$ cat config.mk
export PLATFORM = ihp-sg13g2
export DESIGN_NAME = irq_pending_ctrl
export DESIGN_NICKNAME = d
export VERILOG_FILES = /design/src/rtl/irq_pending_ctrl.sv
export SDC_FILE = /design/constraint.sdc
export NUM_CORES = 1
export LEC_CHECK = 0
export ABC_AREA = 1
export BUFFER_PORTS_ARGS = -buffer_cell sg13g2_buf_2
export CORE_AREA = 25 25 88 91
export CTS_CLUSTER_DIAMETER = 200
export CTS_CLUSTER_SIZE = 7
export DETAILED_ROUTE_END_ITERATION = 6
export DIE_AREA = 0 0 113 116
export HOLD_SLACK_MARGIN = 0.05
export PLACE_DENSITY = 0.62
export SYNTH_ARGS = -nofsm -noshare
export SYNTH_HDL_FRONTEND = slang
export SYNTH_SLANG_ARGS = --single-unit
$ cat constraint.sdc
create_clock -name clk -period 0.8 [get_ports clk]
set_clock_uncertainty 0.15 [all_clocks]
set_input_delay 0.08 -clock clk [delete_from_list [all_inputs] [get_ports clk]]
set_output_delay 0.08 -clock clk [all_outputs]
set_load 0.05 [all_outputs]
$ cat src/rtl/irq_pending_ctrl.sv
// Interrupt pending/presentation controller: sticky capture, mask qualify,
// highest-index select, valid/ack handshake. Define IRQ_EDGE_EN for edge capture.
module irq_pending_ctrl #(
  parameter int N = 8,
  parameter int M = $clog2(N)
) (
  input  logic         clk,
  input  logic         rst,
  input  logic [N-1:0] irq_in,
  input  logic [N-1:0] mask,
  input  logic         irq_ack,
  output logic         irq_valid,
  output logic [M-1:0] irq_id,
  output logic [N-1:0] pending
);

  typedef enum logic {
    IDLE,
    PRESENT
  } state_t;

  state_t       state;
  logic [N-1:0] set_vec;
  logic [N-1:0] clr_vec;
  logic [N-1:0] qual;
  logic [M-1:0] sel_id;
  logic         sel_any;

`ifdef IRQ_EDGE_EN
  logic [N-1:0] irq_d;

  always_ff @(posedge clk or posedge rst) begin
    if (rst) begin
      irq_d <= '0;
    end else begin
      irq_d <= irq_in;
    end
  end

  assign set_vec = irq_in & ~irq_d;
`else
  assign set_vec = irq_in;
`endif

  // Only the presented line is cleared, and only on an ack while presenting.
  always_comb begin
    clr_vec = '0;
    if (state == PRESENT && irq_ack) begin
      for (int i = 0; i < N; i++) begin
        if (irq_id == M'(i)) begin
          clr_vec[i] = 1'b1;
        end
      end
    end
  end

  assign qual = pending & mask;

  // Ascending scan so the highest set index is the last one written.
  always_comb begin
    sel_id  = '0;
    sel_any = 1'b0;
    for (int i = 0; i < N; i++) begin
      if (qual[i]) begin
        sel_id  = M'(i);
        sel_any = 1'b1;
      end
    end
  end

  // Set is applied after clear so a same-cycle request survives the ack.
  always_ff @(posedge clk or posedge rst) begin
    if (rst) begin
      pending <= '0;
    end else begin
      pending <= (pending & ~clr_vec) | set_vec;
    end
  end

  always_ff @(posedge clk or posedge rst) begin
    if (rst) begin
      state     <= IDLE;
      irq_valid <= 1'b0;
      irq_id    <= '0;
    end else begin
      case (state)
        IDLE: begin
          if (sel_any) begin
            irq_id    <= sel_id;
            irq_valid <= 1'b1;
            state     <= PRESENT;
          end else begin
            irq_valid <= 1'b0;
          end
        end
        PRESENT: begin
          if (irq_ack) begin
            irq_valid <= 1'b0;
            state     <= IDLE;
          end
        end
        default: begin
          irq_valid <= 1'b0;
          state     <= IDLE;
        end
      endcase
    end
  end

endmodule

# Yosys cells after proc, flatten, opt, wreduce, memory -nomap -nowiden
# Index checks and enable logic that the tools add are counted.
# word_totals
register_bits	13
# op_classes
mux	29
n_eq_ne	8
bitwise	5
n_reduce_logical	3
# op_table
operator	count
1-bit 2-to-1 mux	20
3-bit 2-to-1 mux	6
8-bit bitwise AND	2
3-bit == test, second input constant	4
8-bit 2-to-1 mux	1
8-bit inverter	1
8-bit bitwise OR	1
3-bit by 2-bit == test with 1-bit output, second input constant	2
1-bit one-hot mux with 2 select lines	2
3-bit by 1-bit == test with 1-bit output, second input constant	1
3-bit zero test	1
2-bit inequality test, second input constant	1
2-bit AND reduction	1
1-bit logical AND	1
1-bit inverter	1

# Depth between registers and ports, before layout
# Gate-level depths: netlist of run 1.
# depth
depth_word	11
ltp_mapped	8

# Least setup slack after synthesis of run 1
# No wires, ideal clock.
# synth_timing
path_kind	flip-flop to flip-flop
startpoint	register pending[4]
endpoint	register irq_id[0]
period_less_slack_ns	1.006
arrival_time_ns	0.737
stages_incl_launch_ff	8
path_slack_ns	-0.206
setup_time_ns	0.120
path_cell_list	dfrbpq_1 -> nand2_2 -> nand2_2 -> nor2_2 -> nand2_2 -> nand2_2 -> nand2_2 -> nor2b_1
# synth_via
elab_chain_len	6
word_cells_on_any_way	10
classes_between	8 x mux; 1 x bitwise; 1 x reduce/logical
# synth_rtl
element	line_no	source
start: declaration	14	output logic [N-1:0] pending
start signal: assignment	76	pending <= (pending & ~clr_vec) | set_vec;
8-bit bitwise AND (*)	57	assign qual = pending & mask;
1-bit 2-to-1 mux (4 in a row)	64	if (qual[i]) begin
2-bit AND reduction (no source line)	--	
end signal: assignment	89	irq_id <= sel_id;
end: declaration	13	output logic [M-1:0] irq_id,
# Mark *: on every way between the ends. The rest lies on a longest branch, timed or not.
# A chain may end at the register's enable or synchronous reset.

# Worst setup path in the final report of run 1
# layout_timing
startpoint	register pending[3]
endpoint	register irq_id[0]
# layout_via
elab_chain_len	7
word_cells_on_any_way	12
classes_between	10 x mux; 1 x bitwise; 1 x reduce/logical
# layout_rtl
element	line_no
8-bit bitwise AND (*)	57
1-bit 2-to-1 mux (5 in a row)	64
2-bit AND reduction (no source line)	--
# Marks and branches as above.

==> flow_summary.json, run 1 <==
{
  "grt.total_usage": 0.03554,
  "maxCapViolCount": 0,
  "cts.sinks": 13,
  "vias_per_cell": 4.748,
  "syn_nets": 93,
  "dr_wl_metal4_um": 2,
  "crit_slowest_cell": "dfrbpq_2",
  "path_max_fanout": 7,
  "drv_fanout": 0,
  "peakVddDrop_v": 0.01012,
  "crit_top_cell": "nand2_2",
  "wl_metal2_um": 2069,
  "drt_iter0_markers": 29,
  "post_layout_nonfiller_instances": 151,
  "rows": 17,
  "crit_start": "pending[3]",
  "fillers": 224,
  "ys_ff_latch": 13,
  "dp.cells": 128,
  "max_stage_delay_ns": 0.22,
  "cp.depth": 7,
  "wl_metal3_um": 1372,
  "drc_errors": 0,
  "gp_congestion": 0.5036,
  "mostFrequentLayoutCell": "buf_2",
  "grt_pass1_wl_um": 5090,
  "final_cell_mix": "buf_2, buf_1, nand2_2",
  "cts-buffers-inserted": 3,
  "drive_gt1_frac": 0.5232,
  "power_density_nw_per_um2": 1195,
  "min_from": "irq_ack",
  "total_power_mw": 2.767,
  "n_tap_cell": 0,
  "cp-endpoint": "irq_id[0]",
  "slew_headroom": 0.9495,
  "final-setup-viol-count": 16,
  "routed_wl_um": 3444,
  "cts.path.max_buffers": 2,
  "area_growth_syn_to_layout_pct": 93.04,
  "syn_area_um2": 1199,
  "clk_pin_slew_ns": 0.08,
  "final_util": 0.5774,
  "synth.distinct_cells": 14,
  "fmax_mhz": 1085,
  "place_ws_ns": -0.09559,
  "dieWidth_um": 113,
  "rrSetupSlack_ns": -0.12,
  "hold_path_depth": 5,
  "cp.arrival_ns": 0.84,
  "synth_area_per_cell_um2": 16.21,
  "root_buffer": "buf_2",
  "critPathBufInv": 0,
  "failed_checks": "setup timing",
  "r2r-start": "pending[3]",
  "crit_family": "simple AND/OR/NAND/NOR gates",
  "rr_worst_depth": 7,
  "cp_cell_sequence": "nand2_2 > nand2_2 > nor2_2 > nand2_2 > nand2_2 > nand2_2 > nor2b_1",
  "final_net_count": 171,
  "status": "complete, but fails checks",
  "grt_max_degree": 8,
  "cts-htree-levels": 1,
  "dieArea_um2": 13110,
  "yosys_warnings": 1,
  "leakage_nw": 127.2,
  "synth_cells": 74,
  "critPathKind": "reg2reg",
  "top_layer_used": "Metal4",
  "period_share": 1.152,
  "critical_path.startpoint_type": "flip-flop",
  "worst_pin_slew_ns": 0.1267,
  "ant_nets": 0,
  "wl_per_cell_um": 22.81,
  "dr.pass1.iters": 4,
  "grt_pass1_vias": 764,
  "postLayoutSetupSlackWorst_ns": -0.1213,
  "worstPathRequired_ns": 0.72,
  "dpl.hpwl_um": 2701,
  "seq_area_frac_synth": 0.5310,
  "fp.coreArea_um2": 4010,
  "dr_total_vias": 717,
  "final_hold_viol_count": 0,
  "placed_area_um2": 1673,
  "crit_path_end_kind": "flip-flop",
  "cts_tree": "done",
  "hp-class": "in2reg",
  "slew_viol_final": 0,
  "num_io_pins": 31,
  "port_buffers": 30,
  "clkLatencyLatePin_ns": 0.18,
  "antenna_found_initial": 0,
  "rsz0062_at_grt": "true",
  "design_area_um2": 2315,
  "start_util": 0.2991,
  "antenna_cells": 0,
  "reg2reg_to": "irq_id[0]",
  "min_period_ns": 0.9213,
  "grt_overflow": 0,
  "die_y_um": 116
}
-- final cells by class --
class                   instances  area [um2]  area share
multi-input cells              51       509.8      0.2202
clock inverters                 1       5.443    0.002351
clock buffers                   3       27.22     0.01176
repair buffers                 73        1052      0.4545
inverters                      10       61.69     0.02665
flip-flops and latches         13       658.6      0.2845
-- through the flow --
stage	hold WS, ns	setup TNS (ns)
finish	0.05874	-1.089
global route	0.05706	-1.756
CTS	0.06215	-0.8747
detailed placement	0.09267	-0.8572
global placement	0.09195	-0.5573
floorplan	0.02680	-0.7722
-- report_power, final --
part           total [mW]  internal [mW]  switching [mW]
combinational        1.35          0.725           0.626
clock               0.217         0.0794           0.138
sequential           1.20           1.08           0.116
-- kinds of logic after synthesis --
family,after synthesis,share of synthesized area
compound gates,13,0.1195
simple gates,38,0.2995
flops,13,0.5310
buf+inv,10,0.04992
-- per-layer routing --
metal / up-vias / global-route usage
Metal1: 401 / -
Metal3: 2 / 0.05403
Metal5: - / 0
Metal2: 314 / 0.09177
Metal4: 0 / 0
-- worst min path at each step --
stage	endpoint	slack, ns
2_1_floorplan	pending[7]	0.03
3_3_place_gp	pending[6]	0.09
4_1_cts	state	0.06
3_5_place_dp	pending[2]	0.09
5_1_grt	state	0.06
6_report	state	0.06
-- sequential cells by signal, summed over array words and instances (netlist names) --
signal / flops
pending: 8
irq_id: 3
irq_valid: 1
state: 1
-- repair_timing --
item / 4_1_cts / 5_1_grt
endpoints found under the setup margin: 23 / 24
pin swaps: 5 / 4
resized for setup: 31 / 23
hold endpoints to repair: 8 / 0
setup buffers: 5 / 11
hold buffers: 8 / 0
-- cells in the mapped netlist (all sizes together) --
cell	n	area share
a21o	7	0.074
a21oi	2	0.015
dfrbpq	13	0.53
inv	10	0.050
nand2	23	0.18
nand2b	2	0.015
nand3	8	0.061
nor2	3	0.024
nor2b	1	0.0076
nor3	1	0.014
o21ai	4	0.030
-- worst min-delay path, cell delays in order --
cell,delay [ns]
buf_2,0.06
inv_1,0.04
buf_1,0.07
nand2_1,0.05
nand2_1,0.06
Note: power is estimated with default switching activity, not from simulation.
==> run 2: changes to the inputs <==
Settings changed: CELL_PAD_IN_SITES_DETAIL_PLACEMENT from default to 2, CELL_PAD_IN_SITES_GLOBAL_PLACEMENT from default to 2, CORE_AREA 25 25 88 91 to default, CORE_MARGIN from default to 25, CORE_UTILIZATION from default to 26, DIE_AREA 0 0 113 116 to default, PLACE_DENSITY 0.62 to 0.8.
==> run 2 against run 1 <==
The run still ends with setup timing unresolved; die area up 6.1%; highest routed layer unchanged; critical path depth stayed put; sequential share of layout area down 1.8 points; flip-flop and latch count unchanged; maximum frequency fell by 11%; power up 16%; non-clock buffer count rose by 10; global-route usage up 1.0 points; worst hold slack is essentially flat; routed wire length up 57%; critical path type unchanged.
==> flow_summary.json, run 2 (same netlist as run 1, synthesis figures left out) <==
{
  "hold_path_depth": 5,
  "rsz0062_at_grt": "true",
  "rrSetupSlack_ns": -0.24,
  "cts.path.max_buffers": 2,
  "dieWidth_um": 117.9,
  "area_growth_syn_to_layout_pct": 106.4,
  "cp.depth": 7,
  "switching_share": 0.3437,
  "min_period_ns": 1.040,
  "final-setup-viol-count": 20,
  "dp.cells": 130,
  "design_area_um2": 2475,
  "clkPwrFrac": 0.078,
  "cp.arrival_ns": 0.93,
  "regMostFlops": "pending",
  "wl_per_cell_um": 33.57,
  "clk_pin_slew_ns": 0.11,
  "placed_area_um2": 1686,
  "max_stage_delay_ns": 0.22,
  "crit_slowest_cell": "dfrbpq_2",
  "dpl.hpwl_um": 2974,
  "crit_path_end_kind": "flip-flop",
  "cts-buffers-inserted": 3,
  "top_regs": "pending x8, irq_id x3",
  "comb_power_share": 0.543,
  "num_io_pins": 31,
  "fmax_mhz": 961.9,
  "drc_errors": 0,
  "maxCapViolCount": 0,
  "critical_path.startpoint_type": "flip-flop",
  "root_buffer": "buf_2",
  "dr_total_vias": 845,
  "final_net_count": 181,
  "final_cell_mix": "buf_1, buf_2, nand2_2",
  "cts_tree": "done",
  "mostFrequentLayoutCell": "buf_1",
  "fp.coreArea_um2": 4318,
  "crit_top_cell": "nand2_2",
  "failed_checks": "setup timing",
  "hp-class": "in2reg",
  "worstPathRequired_ns": 0.69,
  "clkLatencyLatePin_ns": 0.20,
  "drt_iter0_markers": 68,
  "gp_congestion": 0.5395,
  "n_tap_cell": 0,
  "period_share": 1.299,
  "power_density_nw_per_um2": 1294,
  "fillers": 261,
  "rows": 17,
  "hold_slack_ns": 0.05918,
  "drv_fanout": 0,
  "final_hold_viol_count": 0,
  "critPathKind": "reg2reg",
  "routed_wl_um": 5404,
  "start_util": 0.2777,
  "port_buffers": 30,
  "peakVddDrop_v": 0.01558,
  "die_y_um": 117.9,
  "cts.sinks": 13,
  "cp_cell_sequence": "nand2_2 > nand2_2 > nor2_2 > nand2_2 > nand2_2 > nand2_2 > o21ai_1",
  "postLayoutSetupSlackWorst_ns": -0.2396,
  "grt.total_usage": 0.04560,
  "critPathBufInv": 0,
  "intPower_mw": 2.102,
  "antenna_cells": 0,
  "p_seq_frac": 0.379,
  "grt_pass1_vias": 883,
  "grt_pass1_wl_um": 6861,
  "worst_pin_slew_ns": 0.1639,
  "ant_nets": 0,
  "antenna_found_initial": 0,
  "rr_worst_depth": 7,
  "largest_reg_flops": 8,
  "dr.pass1.iters": 5,
  "path_max_fanout": 7,
  "drive_gt1_frac": 0.4969,
  "status": "complete, but fails checks",
  "fin_tns_setup_ns": -2.520,
  "grt_overflow": 0,
  "leakage_nw": 138.6,
  "slew_headroom": 0.9346,
  "dieArea_um2": 13900,
  "power_switching_mw": 1.101,
  "grt_max_degree": 9,
  "cts-htree-levels": 1,
  "slew_viol_final": 0,
  "vias_per_cell": 5.248,
  "crit_family": "simple AND/OR/NAND/NOR gates",
  "post_layout_nonfiller_instances": 161
}
==> run 2: cell count changes in the layout (fill, tap and decap cells not counted) <==
cell	before	now
buf_1	21	32
buf_16	5	7
buf_2	29	25
dfrbpq_1	1	0
dfrbpq_2	12	13
dlygate4sd3_1	8	9
nand2_1	8	6
nand2_2	15	17
==> run 2: metal layers <==
metal   GRT usage  vias to the layer above  wire length, um
Metal2     0.1319                      410             3275
Metal3    0.05937                       11             2021
Metal4          0                        0              107
Metal5          0                        -                0
Metal1          -                      424                -
==> run 2: worst reg2reg max path, stage delays in order, from the launching register on <==
cell and delay, ns:
dfrbpq_2 0.22, nand2_2 0.04, nand2_2 0.08, nor2_2 0.09, nand2_2 0.08, nand2_2 0.10, nand2_2 0.07, o21ai_1 0.06
==> run 2: final timing paths <==
path	from	endpoint
setup / recovery	pending[7]	irq_id[1]
hold / removal	irq_ack	state
setup reg to reg	pending[7]	irq_id[1]
hold reg to reg	pending[0]	pending[0]
max in group asynchronous	rst	irq_valid
min in group asynchronous	rst	pending[7]
==> run 2: power groups by stage <==
stage | Clock (mW) | Combinational, mW | Sequential [mW]
global route | 0.271 | 1.84 | 1.23
floorplan | 0 | 0.282 | 1.44
CTS | 0.235 | 1.50 | 1.18
global placement | 0 | 0.869 | 1.19
detailed placement | 0 | 0.897 | 1.20
finish | 0.248 | 1.74 | 1.22
==> run 2: repair_timing <==
| item | 4_1_cts | 5_1_grt |
|---|---|---|
| setup buffers | 11 | 14 |
| endpoints found under the hold margin | 10 | 0 |
| pin swaps | 4 | 8 |
| setup endpoints to repair | 24 | 25 |
| hold buffers | 9 | 0 |
| gates resized for setup | 45 | 21 |
==> run 2: cell type report <==
class | count | area, um2 | share of cell area
clock buffer | 3 | 27.22 | 0.01100
clock inverter | 1 | 5.443 | 0.002199
inverter | 10 | 61.69 | 0.02493
timing repair buffer | 83 | 1203 | 0.4861
multi-input combinational | 51 | 517.1 | 0.2089
sequential | 13 | 660.4 | 0.2669
==> run 2: through the flow <==
stage               setup WS [ns]    util  power [mW]
floorplan                 -0.1149       -       1.717
global route              -0.2839  0.5731       3.341
finish                    -0.2396  0.5731       3.203
detailed placement        -0.1017  0.3903       2.094
CTS                       -0.1131  0.5294       2.913
global placement         -0.08768  0.3903       2.058
==> run 3: changes to the inputs <==
Settings changed: GPL_ROUTABILITY_DRIVEN from default to 0.
Clock period 0.8 ns to 0.95 ns, I/O delays scaled along.
==> run 3 against run 2 <==
Combinational power decreased by 61%; power down 41%; design area decreased by 30%; die area did not move; the run now ends clean; core utilization is 17 points lower.
==> flow_summary.json, run 3 (same netlist as run 1, synthesis figures left out) <==
{
  "die_y_um": 117.9,
  "cts.path.max_buffers": 2,
  "wl_metal2_um": 1772,
  "drc_errors": 0,
  "cts-htree-levels": 1,
  "slew_viol_final": 0,
  "clkLatencyLatePin_ns": 0.18,
  "critPathBufInv": 0,
  "total_power_mw": 1.874,
  "crit_top_cell": "nand2_2",
  "power_density_nw_per_um2": 1084,
  "crit_path_end_kind": "flip-flop",
  "grt_max_degree": 9,
  "switching_share": 0.3573,
  "cp.arrival_ns": 0.85,
  "grt_overflow": 0,
  "maxCapViolCount": 0,
  "clkPwrFrac": 0.098,
  "num_io_pins": 31,
  "worstPathRequired_ns": 0.86,
  "max_stage_delay_ns": 0.22,
  "clk_pin_slew_ns": 0.08,
  "status": "finished clean",
  "crit_slowest_cell": "dfrbpq_2",
  "vias_per_cell": 5.154,
  "grt.total_usage": 0.03340,
  "start_util": 0.2777,
  "period_share": 0.9870,
  "rsz0062_at_grt": "true",
  "wl_per_cell_um": 27.45,
  "cp_cell_sequence": "nand2_2 > nand2_2 > nor2_2 > nand2_2 > nand2_2 > nand2_2 > nor2b_2",
  "path_max_fanout": 7,
  "ant_nets": 0,
  "rows": 17,
  "drive_gt1_frac": 0.5203,
  "postLayoutSetupSlackWorst_ns": 0.01237,
  "p_seq_frac": 0.537,
  "fmax_mhz": 1067,
  "regMostFlops": "pending",
  "dr_wl_metal4_um": 0,
  "worst_pin_slew_ns": 0.1654,
  "slew_headroom": 0.9340,
  "mostFrequentLayoutCell": "buf_2",
  "wl_metal3_um": 1604,
  "final_hold_viol_count": 0,
  "dieWidth_um": 117.9,
  "hp-class": "in2async",
  "final-setup-viol-count": 0,
  "min_period_ns": 0.9376,
  "critPathKind": "reg2reg",
  "largest_reg_flops": 8,
  "dieArea_um2": 13900,
  "port_buffers": 30,
  "place_ws_ns": 0.04276,
  "drt_iter0_markers": 27,
  "antenna_found_initial": 0,
  "final_net_count": 143,
  "crit_family": "simple AND/OR/NAND/NOR gates",
  "leakage_nw": 167.9,
  "top_regs": "pending x8, irq_id x3",
  "dr_total_vias": 634,
  "power_switching_mw": 0.6694,
  "grt_pass1_wl_um": 4910,
  "peakVddDrop_v": 0.005936,
  "comb_power_share": 0.365,
  "drv_fanout": 0,
  "routed_wl_um": 3376,
  "root_buffer": "buf_2",
  "intPower_mw": 1.204,
  "final_cell_mix": "buf_2, nand2_2, dfrbpq_2",
  "cts_tree": "done",
  "cts-buffers-inserted": 3,
  "dpl.hpwl_um": 2700,
  "dr.pass1.iters": 2,
  "cts.sinks": 13,
  "fin_tns_setup_ns": 0,
  "grt_pass1_vias": 717,
  "area_growth_syn_to_layout_pct": 44.18,
  "fp.coreArea_um2": 4318,
  "critical_path.startpoint_type": "flip-flop",
  "antenna_cells": 0,
  "n_tap_cell": 0
}
run 3: changes by cell type in the layout (fill, tap and decap cells not counted), sizes merged:
cell  change
buf      -38
run 3: final timing paths:
| path | from | endpoint | slack [ns] | depth (start not counted) |
|---|---|---|---|---|
| setup / recovery | pending[5] | irq_id[0] | 0.01 | 7 |
| max in group asynchronous | rst | irq_id[0] | 0.37 | 3 |
| hold / removal | rst | pending[7] | 0.09 | 2 |
| hold reg to reg | irq_valid | irq_valid | 0.18 | 2 |
| min in group clk | mask[5] | irq_id[0] | 0.09 | 5 |
| setup reg to reg | pending[5] | irq_id[0] | 0.01 | 7 |
run 3: final cells by class:
class	count	area, um2
clock buffer	3	27.22
clock inverter	1	5.443
fill	304	2589
inverter	10	61.69
multi-input combinational	51	509.8
sequential	13	655.0
timing repair buffer	45	469.9
run 3: metal layers:
layer	GRT usage	part of all wire
Metal4	0	0
Metal5	0	0
Metal2	0.08291	0.52
Metal3	0.05397	0.48
run 3: through the flow:
| step | utilization | instances | hold WS [ns] | cell area [um2] |
|---|---|---|---|---|
| final | 0.4004 | 123 | 0.09097 | 1729 |
| after global routing | 0.4004 | 123 | 0.09088 | 1729 |
| after CTS | 0.3895 | 118 | 0.04831 | 1682 |
| after detailed placement | 0.3479 | 105 | 0.1095 | 1502 |
| after global placement | 0.3479 | 105 | 0.1047 | 1502 |
| after floorplan | - | 74 | 0.04180 | 1216 |
run 3: what timing repair did:
item                                    CTS  global route
hold buffers                              9             0
endpoints found under the setup margin    0            10
endpoints found under the hold margin    11             0
setup buffers                             0             5
resized for setup                         0             4
run 3: power groups by stage:
stage | clock (mW) | combinational, mW | sequential (mW)
final | 0.183 | 0.684 | 1.01
after global routing | 0.216 | 0.740 | 1.02
after CTS | 0.194 | 0.669 | 1.00
after global placement | 0 | 0.630 | 1.01
after floorplan | 0 | 0.236 | 1.20
after detailed placement | 0 | 0.640 | 1.02
